File: config.mk
export PLATFORM = asap7
export DESIGN_NAME = regfile_wb_arbiter
export DESIGN_NICKNAME = d
export VERILOG_FILES = /design/src/rtl/regfile_wb_arbiter.sv
export SDC_FILE = /design/constraint.sdc
export NUM_CORES = 1
export LEC_CHECK = 0
export BUFFER_PORTS_ARGS = -buffer_cell BUFx3_ASAP7_75t_R
export CAP_MARGIN = 10
export CORE_AREA = 1.2 1.2 12.6 12.8
export CORNER = BC
export CTS_CLUSTER_SIZE = 40
export DETAILED_ROUTE_END_ITERATION = 8
export DIE_AREA = 0 0 13.8 14
export GPL_ROUTABILITY_DRIVEN = 0
export PLACE_DENSITY = 0.9
export SYNTH_ARGS = -nofsm -noshare
export SYNTH_HDL_FRONTEND = slang
export SYNTH_SLANG_ARGS = --single-unit
export TNS_END_PERCENT = 10
File: constraint.sdc
# times in ps, capacitances in fF
create_clock -name clk -period 331 [get_ports clk]
set_input_delay 66.2 -clock clk [delete_from_list [all_inputs] [get_ports clk]]
set_output_delay 66.2 -clock clk [all_outputs]
set_load 5 [all_outputs]
File: src/rtl/regfile_wb_arbiter.sv
// Register-file writeback arbiter: exception / load / ALU write ports,
// anti-starvation boost for the ALU, and a pending-load scoreboard.
//
// Ports:
//   clk, rst_n                      clock, async active-low reset
//   exc_req, exc_wd                 exception write (never refused)
//   ld_valid/ld_ready, ld_rc, ld_wd load-return write handshake
//   alu_valid/alu_ready, alu_rc, alu_wd  ALU write handshake
//   ld_issue, ld_issue_rc           load issued, marks rc pending
//   ra, rb / haz_a, haz_b           decode read addresses / pending flags
//   werf, wa, wd                    registered register-file write port
module regfile_wb_arbiter #(
    parameter int STARVE_MAX = 4,
    parameter int XP_REG     = 30
) (
    input  logic        clk,
    input  logic        rst_n,
    input  logic        exc_req,
    input  logic [31:0] exc_wd,
    input  logic        ld_valid,
    input  logic [4:0]  ld_rc,
    input  logic [31:0] ld_wd,
    output logic        ld_ready,
    input  logic        alu_valid,
    input  logic [4:0]  alu_rc,
    input  logic [31:0] alu_wd,
    output logic        alu_ready,
    input  logic        ld_issue,
    input  logic [4:0]  ld_issue_rc,
    input  logic [4:0]  ra,
    input  logic [4:0]  rb,
    output logic        haz_a,
    output logic        haz_b,
    output logic        werf,
    output logic [4:0]  wa,
    output logic [31:0] wd
);

    typedef enum logic {NORM, BOOST} state_t;

    localparam logic [3:0] SMAX  = 4'(STARVE_MAX);
    localparam logic [4:0] XP_RC = 5'(XP_REG);

    state_t      state, state_nx;
    logic [3:0]  starve_cnt, cnt_nx;
    logic [31:0] busy, busy_nx;
    logic        run_q;
    logic        exc_g;
    logic        grant;
    logic [4:0]  rc_w;
    logic [31:0] wd_w;

    // run_q stays low for the first cycle after reset release so that
    // no grant can be issued at the first edge after rst_n rises.
    assign exc_g = exc_req && run_q;

    always_comb begin
        ld_ready  = 1'b0;
        alu_ready = 1'b0;
        if (run_q && !exc_req) begin
            if (state == BOOST) begin
                alu_ready = alu_valid;
                ld_ready  = ld_valid && !alu_valid;
            end else begin
                ld_ready  = ld_valid;
                alu_ready = alu_valid && !ld_valid;
            end
        end
    end

    always_comb begin
        grant = 1'b1;
        rc_w  = 5'd0;
        wd_w  = 32'd0;
        unique case (1'b1)
            exc_g: begin
                rc_w = XP_RC;
                wd_w = exc_wd;
            end
            ld_ready: begin
                rc_w = ld_rc;
                wd_w = ld_wd;
            end
            alu_ready: begin
                rc_w = alu_rc;
                wd_w = alu_wd;
            end
            default: grant = 1'b0;
        endcase
    end

    always_comb begin
        state_nx = state;
        cnt_nx   = starve_cnt;
        case (state)
            NORM: begin
                if (alu_valid && !alu_ready) begin
                    cnt_nx = starve_cnt + 4'd1;
                    if (cnt_nx == SMAX) state_nx = BOOST;
                end else begin
                    cnt_nx = 4'd0;
                end
            end
            BOOST: begin
                if (alu_ready || !alu_valid) begin
                    state_nx = NORM;
                    cnt_nx   = 4'd0;
                end
            end
            default: begin
                state_nx = NORM;
                cnt_nx   = 4'd0;
            end
        endcase
    end

    // Clear for the granted load first, then set for a new issue, so an
    // issue to the same register in the same cycle keeps it pending.
    always_comb begin
        busy_nx = busy;
        if (ld_ready) busy_nx[ld_rc] = 1'b0;
        if (ld_issue && ld_issue_rc != 5'd31)
            busy_nx[ld_issue_rc] = 1'b1;
        busy_nx[31] = 1'b0;
    end

    assign haz_a = busy[ra];
    assign haz_b = busy[rb];

    always_ff @(posedge clk or negedge rst_n) begin
        if (!rst_n) begin
            state      <= NORM;
            starve_cnt <= 4'd0;
            busy       <= 32'd0;
            run_q      <= 1'b0;
            werf       <= 1'b0;
            wa         <= 5'd0;
            wd         <= 32'd0;
        end else begin
            state      <= state_nx;
            starve_cnt <= cnt_nx;
            busy       <= busy_nx;
            run_q      <= 1'b1;
            werf       <= grant && (rc_w != 5'd31);
            if (grant) begin
                wa <= rc_w;
                wd <= wd_w;
            end
        end
    end

endmodule

==> impl_metrics.tcl, run 1 <==
set metrics [dict create \
    status "finished clean" \
    crit_required_ps 265 \
    startpoint "state" \
    finClkSkew_ps 3.37 \
    antenna_cells 0 \
    slew_violations 0 \
    cts_max_path_buffers 2 \
    path_clk_slew_ps 18 \
    port_buffers 168 \
    pwr_density_cell_nw_per_um2 11900 \
    finalNetCount 856 \
    relSlewSlack_pct 31.1 \
    p_sw_share_pct 34.2 \
    start_util_pct 53.8 \
    startpoint_type "flop" \
    worst-path-buf-inv 2 \
    fin_crit_ps 286 \
    ir_worst_vdd_v 0.00408 \
    drt_iter0_markers 189 \
    cpMaxStageDelayCell "DFFASRHQNx1" \
    grt_use_m4_pct 5.24 \
    vias 6006 \
    maxCapViolations 0 \
    ys_async_sr_fraction_pct 100 \
    wl_per_cell_um 2.14 \
    crit_type "flop to output port" \
    grt_pass1_vias 5618 \
    ys_types 31 \
    std_cell_rows 42 \
    cp-end-kind "output port" \
    dieArea_um2 193 \
    grt_start_max_net_pins 76 \
    cp_top_family "simple AND/OR/NAND/NOR gates" \
    grt_pass1_wl_mm 2.74 \
    drc 0 \
    p_int_w 0.000700 \
    clkPwrFrac_pct 23.4 \
    clock_latency_ps 47 \
    drive_above_1_share_pct 42.2 \
    setup_violations 0 \
    synthCells 506 \
    io_pins 169 \
    synth_area_um2 69.2 \
    track_usage_pct 11.0 \
    crit_path_max_incr_delay_ps 57 \
    hold_path_class "input pin to async pin" \
    firstDrtPassIters 4 \
    ys_top_cells_by_area "DFFASRHQNx1 41%, AO222x2 8.3%, NAND2x1 7.7%, OA211x2 5.6%, OA21x2 5.5%" \
    overflow 0 \
    cts_hold_buf 0 \
    die_h_um 14 \
    htreeDepth 3 \
    path_max_fanout 42 \
    comb_power_share_pct 37.8 \
    yosysTopAreaCell "DFFASRHQNx1" \
    coreArea_um2 129 \
    yosysSeqAreaShare_pct 41.1 \
    seqPwrFrac_pct 38.8 \
    syn_area_per_cell_um2 0.137 \
    critPathArrivalTime_ps 219 \
    cts_tree "done" \
    tightest_slew_ps 221 \
    m2_usage_pct 21.3 \
    top_usage_layer "M3" \
    rsz0062_at_grt "no" \
    synth_most_common_cell "INVx1" \
    postCtsSetupBuffers 0 \
    synth_warnings 1 \
    cts-resized-gates 0 \
    r2r_start "run_q" \
    cts.sinks 75 \
    finalCritPeriodShare_pct 86.3 \
    cts_root_buffer "BUFx4" \
    synth_top_area_share_pct 41.1 \
    fin_setup_tns_ps 0 \
    die_x_um 13.8 \
    power.leakage_nw 47.3 \
    hpwl_mm 1.42 \
    synth-seq-cells 75 \
    area_delta_synth_final_pct 28.5 \
    power.switching_w 0.000363 \
    synthTopCellsByCount "79 x INVx1, 75 x DFFASRHQNx1, 61 x NAND2x1" \
    synth_flop_cell "DFFASRHQNx1" \
    m3_usage_pct 22.7 \
    cts_inserted_buffers 9 \
    cp_cell_sequence "AND2x2 > OR3x2 > INVx4 > BUFx3" \
    final_antenna_net_count 0 \
    holdWs_ps 28.0 \
    fmax_ghz 3.50 \
    vias_per_cell 7.34 \
    finalHoldViolations 0 \
    fillers 659 \
    wl_mm 1.75 \
]
==> metal layers <==
layer | share of wire, % | wire length [um]
M2 | 30 | 525
M3 | 49 | 864
M4 | 14 | 252
M5 | 6.0 | 105
M6 | 0 | 0
M7 | 0 | 0
==> stage by stage <==
stage               area (um2)  util, %  total power, W  setup slack, ps  std cells
floorplan                 72.5        -        0.000698             67.1        581
global route              89.0     69.2         0.00109             38.0        818
CTS                       89.0     69.2         0.00106             46.4        818
finish                    89.0     69.2         0.00106             45.4        818
detailed placement        87.1     67.7        0.000820             48.8        802
global placement          87.1     67.7        0.000813             52.0        802
==> final cells by class <==
class,count,area [um2],area share (%)
clock inverter,3,0.219,0.246
sequential,75,28.4,32.0
multi-input combinational,314,34.1,38.4
tap,84,2.45,2.75
tie,76,3.32,3.74
inverter,81,3.62,4.06
timing repair buffer,172,15.1,17.0
clock buffer,13,1.68,1.88
==> worst reg2reg max path: stages, from the launching register on <==
cell	delay, ps
DFFASRHQNx1	52
NOR2x1	10
OA211x2	40
BUFx3	35
AO222x2	61
OA21x2	18
==> registers in the layout, summed over array words and instances (netlist names) <==
signal	count
state	1
starve_cnt	4
busy	31
werf	1
wd	32
wa	5
run_q	1
==> cell families (layout without fill, tap and decap cells) <==
| logic type | after synthesis | count (layout) | synth area share [%] |
|---|---|---|---|
| other | 1 | 76 | 0.0632 |
| DFF | 75 | 75 | 41.1 |
| buffers and inverters | 116 | 269 | 9.58 |
| xor gates and xnor gates | 2 | 2 | 0.463 |
| AOI/OAI and AO/OA | 181 | 181 | 32.1 |
| and+or+nand+nor | 131 | 131 | 16.7 |
==> power by group through the flow <==
stage	Combinational [W]	Clock (W)	Sequential, W
3_3_place_gp	0.000395	0	0.000418
3_5_place_dp	0.000401	0	0.000420
5_1_grt	0.000417	0.000259	0.000415
6_report	0.000402	0.000248	0.000412
4_1_cts	0.000401	0.000249	0.000412
2_1_floorplan	0.000287	0	0.000411
==> final timing paths <==
| kind | endpoint | slack (ps) | cells after the start |
|---|---|---|---|
| min reg2reg | busy[28] | 41 | 1 |
| max | alu_ready | 45 | 4 |
| max in group asynchronous | starve_cnt[2] | 236 | 1 |
| min | busy[6] | 28 | 1 |
| max reg2reg | wd[13] | 111 | 5 |
| min in group clk | starve_cnt[1] | 33 | 2 |
==> cell usage in the layout (no fill, tap or decap), types with 8 or more instances in the layout <==
master,instances
TIEHIx1,76
AO222x2,33
BUFx3,171
NAND2x1,61
OA21x2,37
BUFx4,9
AND3x1,17
DFFASRHQNx1,75
OA211x2,33
OAI21x1,26
OR3x1,29
INVx1,79
NOR2x1,8
AO21x1,36
Note: power is estimated with default switching activity, not from simulation.
==> run 2, diff against run 1 <==
--- a/config.mk
+++ b/config.mk
@@ -7,13 +7,16 @@
 export LEC_CHECK = 0
 export BUFFER_PORTS_ARGS = -buffer_cell BUFx3_ASAP7_75t_R
 export CAP_MARGIN = 10
-export CORE_AREA = 1.2 1.2 12.6 12.8
+export CELL_PAD_IN_SITES_DETAIL_PLACEMENT = 1
+export CELL_PAD_IN_SITES_GLOBAL_PLACEMENT = 1
+export CORE_AREA = 1.2 1.2 13.9 14.1
 export CORNER = BC
+export CTS_CLUSTER_DIAMETER = 8
 export CTS_CLUSTER_SIZE = 40
 export DETAILED_ROUTE_END_ITERATION = 8
-export DIE_AREA = 0 0 13.8 14
+export DIE_AREA = 0 0 15.1 15.3
 export GPL_ROUTABILITY_DRIVEN = 0
-export PLACE_DENSITY = 0.9
+export PLACE_DENSITY = 0.93
 export SYNTH_ARGS = -nofsm -noshare
 export SYNTH_HDL_FRONTEND = slang
 export SYNTH_SLANG_ARGS = --single-unit
==> run 2 against run 1 <==
  * Non-clock buffer count is 1 lower
  * Die area is 20% higher
  * Flip-flop and latch count stayed put
  * Sequential share of layout area is 0.14 points lower
  * Register-to-register slack worse by 11 ps
  * Utilization is 13 points lower
  * Via count is 1.8% lower
  * Total power is 2.6% higher
  * Clock skew is 0.78 ps lower
  * First-iteration DRC count is 6.9% higher
  * Hold slack better by 5.2 ps
  * Clock-buffer cell count is 1 higher
==> impl_metrics.tcl, run 2 (same netlist as run 1, synthesis figures left out) <==
set metrics [dict create \
    crit_required_ps 265 \
    hold_path_class "input pin to flop" \
    std_cell_rows 47 \
    tightest_slew_ps 209 \
    track_usage_pct 10.4 \
    stdcell_count 827 \
    regMostFlops "wd" \
    grt_start_max_net_pins 76 \
    relSlewSlack_pct 34.6 \
    path_max_fanout 28 \
    reg2reg_slack_ps 100 \
    layout_common_cells "170 x BUFx3, 79 x INVx1, 76 x TIEHIx1" \
    wl_per_cell_um 2.36 \
    fin_setup_tns_ps 0 \
    critPathArrivalTime_ps 220 \
    final_antenna_net_count 0 \
    cpMaxStageDelayCell "AO33x2" \
    antenna_cells 0 \
    vias_per_cell 7.13 \
    drt_iter0_markers 202 \
    grt_pass1_vias 5837 \
    status "finished clean" \
    overflow 0 \
    coreArea_um2 160 \
    endpoint "haz_b" \
    fillers 1179 \
    cp-end-kind "output port" \
    maxCapViolations 0 \
    cts_hold_buf 0 \
    rsz0062_at_grt "no" \
    startpoint "rb[1]" \
    finalHoldViolations 0 \
    fmax_ghz 3.49 \
    hpwl_mm 1.59 \
    finClkSkew_ps 2.59 \
    start_util_pct 43.2 \
    firstDrtPassIters 3 \
    finalCritPeriodShare_pct 86.6 \
    drive_above_1_share_pct 42.2 \
    crit_top_cell "BUFx3" \
    cts.sinks 75 \
    port_buffers 168 \
    grt_pass1_wl_mm 3.06 \
    cts-resized-gates 0 \
    cp_cell_sequence "BUFx3 > NAND2x1 > OA211x2 > OR3x1 > AO33x2 > AO31x2 > BUFx3" \
    dieArea_um2 231 \
    ir_worst_vdd_v 0.00289 \
    slew_violations 0 \
    setup_violations 0 \
    place_inst 811 \
    die_x_um 15.1 \
    die_h_um 15.3 \
    cts_tree "done" \
    fin_crit_ps 287 \
    final_common_cell "BUFx3" \
    cts_max_path_buffers 2 \
    htreeDepth 3 \
    area_delta_synth_final_pct 29.0 \
    path_clk_slew_ps 17 \
    drc 0 \
    io_pins 169 \
    worst_r2r_path_depth 6 \
    crit_type "input pin to output port" \
    largestRegisters "wd x32, busy x31, wa x5" \
    power.leakage_nw 47.5 \
    startpoint_type "input pin" \
    timing.rr.end "wd[29]" \
    cts_root_buffer "BUFx4" \
    vias 5899 \
    largest_register_ffs 32 \
    clock_latency_ps 47 \
    r2r_start "run_q" \
    postCtsSetupBuffers 0 \
    finalNetCount 855 \
    cts_inserted_buffers 9 \
    wl_mm 1.95 \
    pwr_density_cell_nw_per_um2 12200 \
    crit_path_max_incr_delay_ps 29 \
]
## run 2: report_power, final
group	total [W]	switching [W]	internal [W]
clock network	0.000273	0.000120	0.000153
registers	0.000412	0.0000455	0.000367
logic	0.000405	0.000203	0.000202
total	0.00109	0.000368	0.000722
## run 2: cell type report
type                            count  area [um2]  share of cell area, %
Timing Repair Buffer              171        15.0                   16.8
Clock inverter                      2       0.146                  0.163
Sequential cell                    75        28.4                   31.8
Clock buffer                       14        1.92                   2.15
Inverter                           81        3.62                   4.05
Tap cell                           94        2.74                   3.07
Multi-Input combinational cell    314        34.1                   38.2
Tie cell                           76        3.32                   3.72
## run 2: per-layer routing
metal  global-route usage (%)  routed length, um
M2                       19.6                610
M3                       22.4               1010
M4                       3.99                209
M5                       4.66                122
M6                          0                  0
M7                          0                  0
## run 2: worst min-delay path by stage
stage / start / to / slack, ps / depth (start not counted)
after detailed placement: busy[28] / busy[28] / 40 / 1
after CTS: alu_valid / starve_cnt[2] / 32 / 2
after global placement: busy[28] / busy[28] / 39 / 1
after floorplan: busy[28] / busy[28] / 38 / 1
final: alu_valid / starve_cnt[3] / 33 / 2
after global routing: alu_valid / starve_cnt[2] / 31 / 2
## run 2: critical path, delay by kind of cell
family | cells | cell delay (ps)
AOI/OAI and AO/OA | 3 | 71
buffers and inverters | 2 | 43
and+or+nand+nor | 2 | 30
## run 2: stage by stage
| stage | area, um2 | util (%) | worst slack [ps] | power, W | hold WS, ps |
|---|---|---|---|---|---|
| after detailed placement | 87.3 | 54.4 | 48.3 | 0.000824 | 40.0 |
| after CTS | 89.3 | 55.7 | 46.9 | 0.00109 | 32.1 |
| after global placement | 87.3 | 54.4 | 51.1 | 0.000815 | 39.0 |
| after floorplan | 72.5 | - | 67.1 | 0.000698 | 37.6 |
| final | 89.3 | 55.7 | 44.4 | 0.00109 | 33.2 |
| after global routing | 89.3 | 55.7 | 38.7 | 0.00112 | 30.6 |
==> run 3, diff against run 2 <==
--- a/config.mk
+++ b/config.mk
@@ -5,18 +5,19 @@
 export SDC_FILE = /design/constraint.sdc
 export NUM_CORES = 1
 export LEC_CHECK = 0
+export ABC_AREA = 1
 export BUFFER_PORTS_ARGS = -buffer_cell BUFx3_ASAP7_75t_R
 export CAP_MARGIN = 10
 export CELL_PAD_IN_SITES_DETAIL_PLACEMENT = 1
 export CELL_PAD_IN_SITES_GLOBAL_PLACEMENT = 1
-export CORE_AREA = 1.2 1.2 13.9 14.1
+export CORE_AREA = 1.2 1.2 14.6 14.8
 export CORNER = BC
 export CTS_CLUSTER_DIAMETER = 8
 export CTS_CLUSTER_SIZE = 40
 export DETAILED_ROUTE_END_ITERATION = 8
-export DIE_AREA = 0 0 15.1 15.3
+export DIE_AREA = 0 0 15.8 16
 export GPL_ROUTABILITY_DRIVEN = 0
-export PLACE_DENSITY = 0.93
+export PLACE_DENSITY = 0.94
 export SYNTH_ARGS = -nofsm -noshare
 export SYNTH_HDL_FRONTEND = slang
 export SYNTH_SLANG_ARGS = --single-unit
==> run 3 against run 2 <==
  * Hold slack worse by 5.8 ps
  * Routed wire length is 8.0% higher
  * Non-clock buffer count is 4 higher
  * Sequential power hardly changed
==> impl_metrics.tcl, run 3 <==
set metrics [dict create \
    die_h_um 16 \
    placed_area_um2 97.8 \
    pwr_density_cell_nw_per_um2 11500 \
    largest_register_ffs 32 \
    stdcell_area_um2 99.5 \
    finalCritPeriodShare_pct 86.8 \
    crit_type "input pin to output port" \
    power.leakage_nw 51.3 \
    track_usage_pct 10.2 \
    fin_crit_ps 287 \
    dieArea_um2 253 \
    synth-seq-cells 75 \
    io_pins 169 \
    ys_async_sr_fraction_pct 100 \
    largestRegisters "wd x32, busy x31, wa x5" \
    ys_top_cells_by_area "DFFASRHQNx1 36%, NAND2x1 13%, AOI221x1 8.2%, AOI21x1 7.7%, INVx1 5.8%" \
    cp-end-kind "output port" \
    overflow 0 \
    synth_top_area_share_pct 35.9 \
    final_common_cell "BUFx3" \
    die_x_um 15.8 \
    cts_inserted_buffers 9 \
    clock_latency_ps 48 \
    relSlewSlack_pct 39.4 \
    start_util_pct 44.9 \
    drc 0 \
    critPathArrivalTime_ps 221 \
    synthTopCellsByCount "115 x NAND2x1, 105 x INVx1, 75 x DFFASRHQNx1" \
    wl_per_cell_um 2.25 \
    dp_slack_ps 44.7 \
    tightest_slew_ps 194 \
    grt_pass1_vias 6365 \
    synthCells 607 \
    area_delta_synth_final_pct 25.6 \
    drive_above_1_share_pct 29.1 \
    synth_most_common_cell "NAND2x1" \
    maxCapViolations 0 \
    crit_required_ps 265 \
    std_cell_rows 49 \
    cts-resized-gates 0 \
    synth-compound-area-share_pct 26.6 \
    cts_hold_buf 0 \
    regMostFlops "wd" \
    setup_violations 0 \
    path_clk_slew_ps 19 \
    finalHoldViolations 0 \
    slew_violations 0 \
    cts_tree "done" \
    post-route-util_pct 56.4 \
    vias_per_cell 6.66 \
    path_max_fanout 17 \
    ir_worst_vdd_v 0.00270 \
    hold_path_class "input pin to flop" \
    setup_ws_ps 43.7 \
    startpoint_type "input pin" \
    layout_common_cells "175 x BUFx3, 115 x NAND2x1, 105 x INVx1" \
    antenna_cells 0 \
    vias 6257 \
    hpwl_mm 1.76 \
    coreArea_um2 176 \
    cts_root_buffer "BUFx4" \
    synthAdderAreaFrac_pct 0 \
    fmax_ghz 3.48 \
    synth_warnings 1 \
    fin_setup_tns_ps 0 \
    cts.sinks 75 \
    place_inst 924 \
    postCtsSetupBuffers 0 \
    syn_area_per_cell_um2 0.131 \
    synth_area_um2 79.2 \
    ys_types 27 \
    synth_flop_cell "DFFASRHQNx1" \
    wl_mm 2.11 \
    status "finished clean" \
    drt_iter0_markers 108 \
    finalNetCount 964 \
    rsz0062_at_grt "no" \
    grt_pass1_wl_mm 3.29 \
    htreeDepth 3 \
    synthXorXnorAreaFrac_pct 0.405 \
    port_buffers 168 \
    yosysSeqAreaShare_pct 35.9 \
    firstDrtPassIters 4 \
    synth-simple-area-share_pct 27.3 \
    grt_start_max_net_pins 76 \
    synth_comb_area_leader "simple AND/OR/NAND/NOR gates" \
    finClkSkew_ps 3.54 \
    stdcell_count 940 \
    cts_max_path_buffers 2 \
    final_antenna_net_count 0 \
    yosysTopAreaCell "DFFASRHQNx1" \
]
-- run 3: changes by cell type after synthesis, sizes merged, moves of 19 or more --
| cell | before | now |
|---|---|---|
| NAND2 | 61 | 137 |
| AOI221 | 0 | 32 |
| AO222 | 33 | 0 |
| INV | 81 | 110 |
| AOI21 | 1 | 52 |
| OA21 | 37 | 18 |
| OR3 | 30 | 3 |
| OA211 | 33 | 1 |
| AND3 | 17 | 52 |
-- run 3: cells by family after synthesis --
kind of cell    after synthesis
compound gates              164
buf+inv                     141
flops                        75
other cells                   1
simple gates                224
xor+xnor                      2
-- run 3: area by class of cell --
| type | instances | area, um2 |
|---|---|---|
| Clock inverter | 3 | 0.248 |
| Timing Repair Buffer | 175 | 15.3 |
| Fill cell | 1345 | 76.9 |
| Sequential cell | 75 | 28.4 |
| Clock buffer | 13 | 1.47 |
| Tap cell | 98 | 2.86 |
| Inverter | 110 | 4.88 |
| Tie cell | 76 | 3.32 |
| Multi-Input combinational cell | 390 | 43.0 |
-- run 3: per-layer routing --
layer	share of wire, %	wire length, um	track usage, %	vias up
M1	-	-	-	2384
M2	32	668	19.0	3384
M4	14	286	6.24	81
M3	50	1060	21.2	406
M7	0	0	0	-
M6	0	0	0	0
M5	4.5	94	3.16	2
-- run 3: power breakdown --
group / total [W] / switching [W] / internal (W)
Combinational: 0.000496 / 0.000297 / 0.000199
Clock: 0.000232 / 0.000121 / 0.000111
Sequential: 0.000412 / 0.0000350 / 0.000377
Total: 0.00114 / 0.000453 / 0.000688
-- run 3: final timing paths --
path / endpoint / startpoint / cells after the start / slack (ps)
hold / removal: wd[16] / ld_wd[16] / 3 / 27
setup / recovery: haz_b / rb[0] / 9 / 44
min in group asynchronous: wd[16] / rst_n / 1 / 39
hold reg to reg: busy[16] / busy[16] / 1 / 38
setup reg to reg: wd[1] / state / 7 / 93
max in group asynchronous: busy[27] / rst_n / 1 / 243
-- run 3: worst max-delay path, stage by stage --
cell and delay, ps:
BUFx3 24, INVx2 36, NAND2x1 21, AOI21x1 10, OAI21x1 13, AOI21x1 11, OAI21x1 11, NAND2x1 7
BUFx3 17
-- run 3: through the flow --
step	hold WS (ps)	power, W
final	27.3	0.00114
after global routing	25.8	0.00117
after CTS	27.2	0.00114
after detailed placement	38.3	0.000915
after global placement	37.6	0.000905
after floorplan	36.3	0.000774
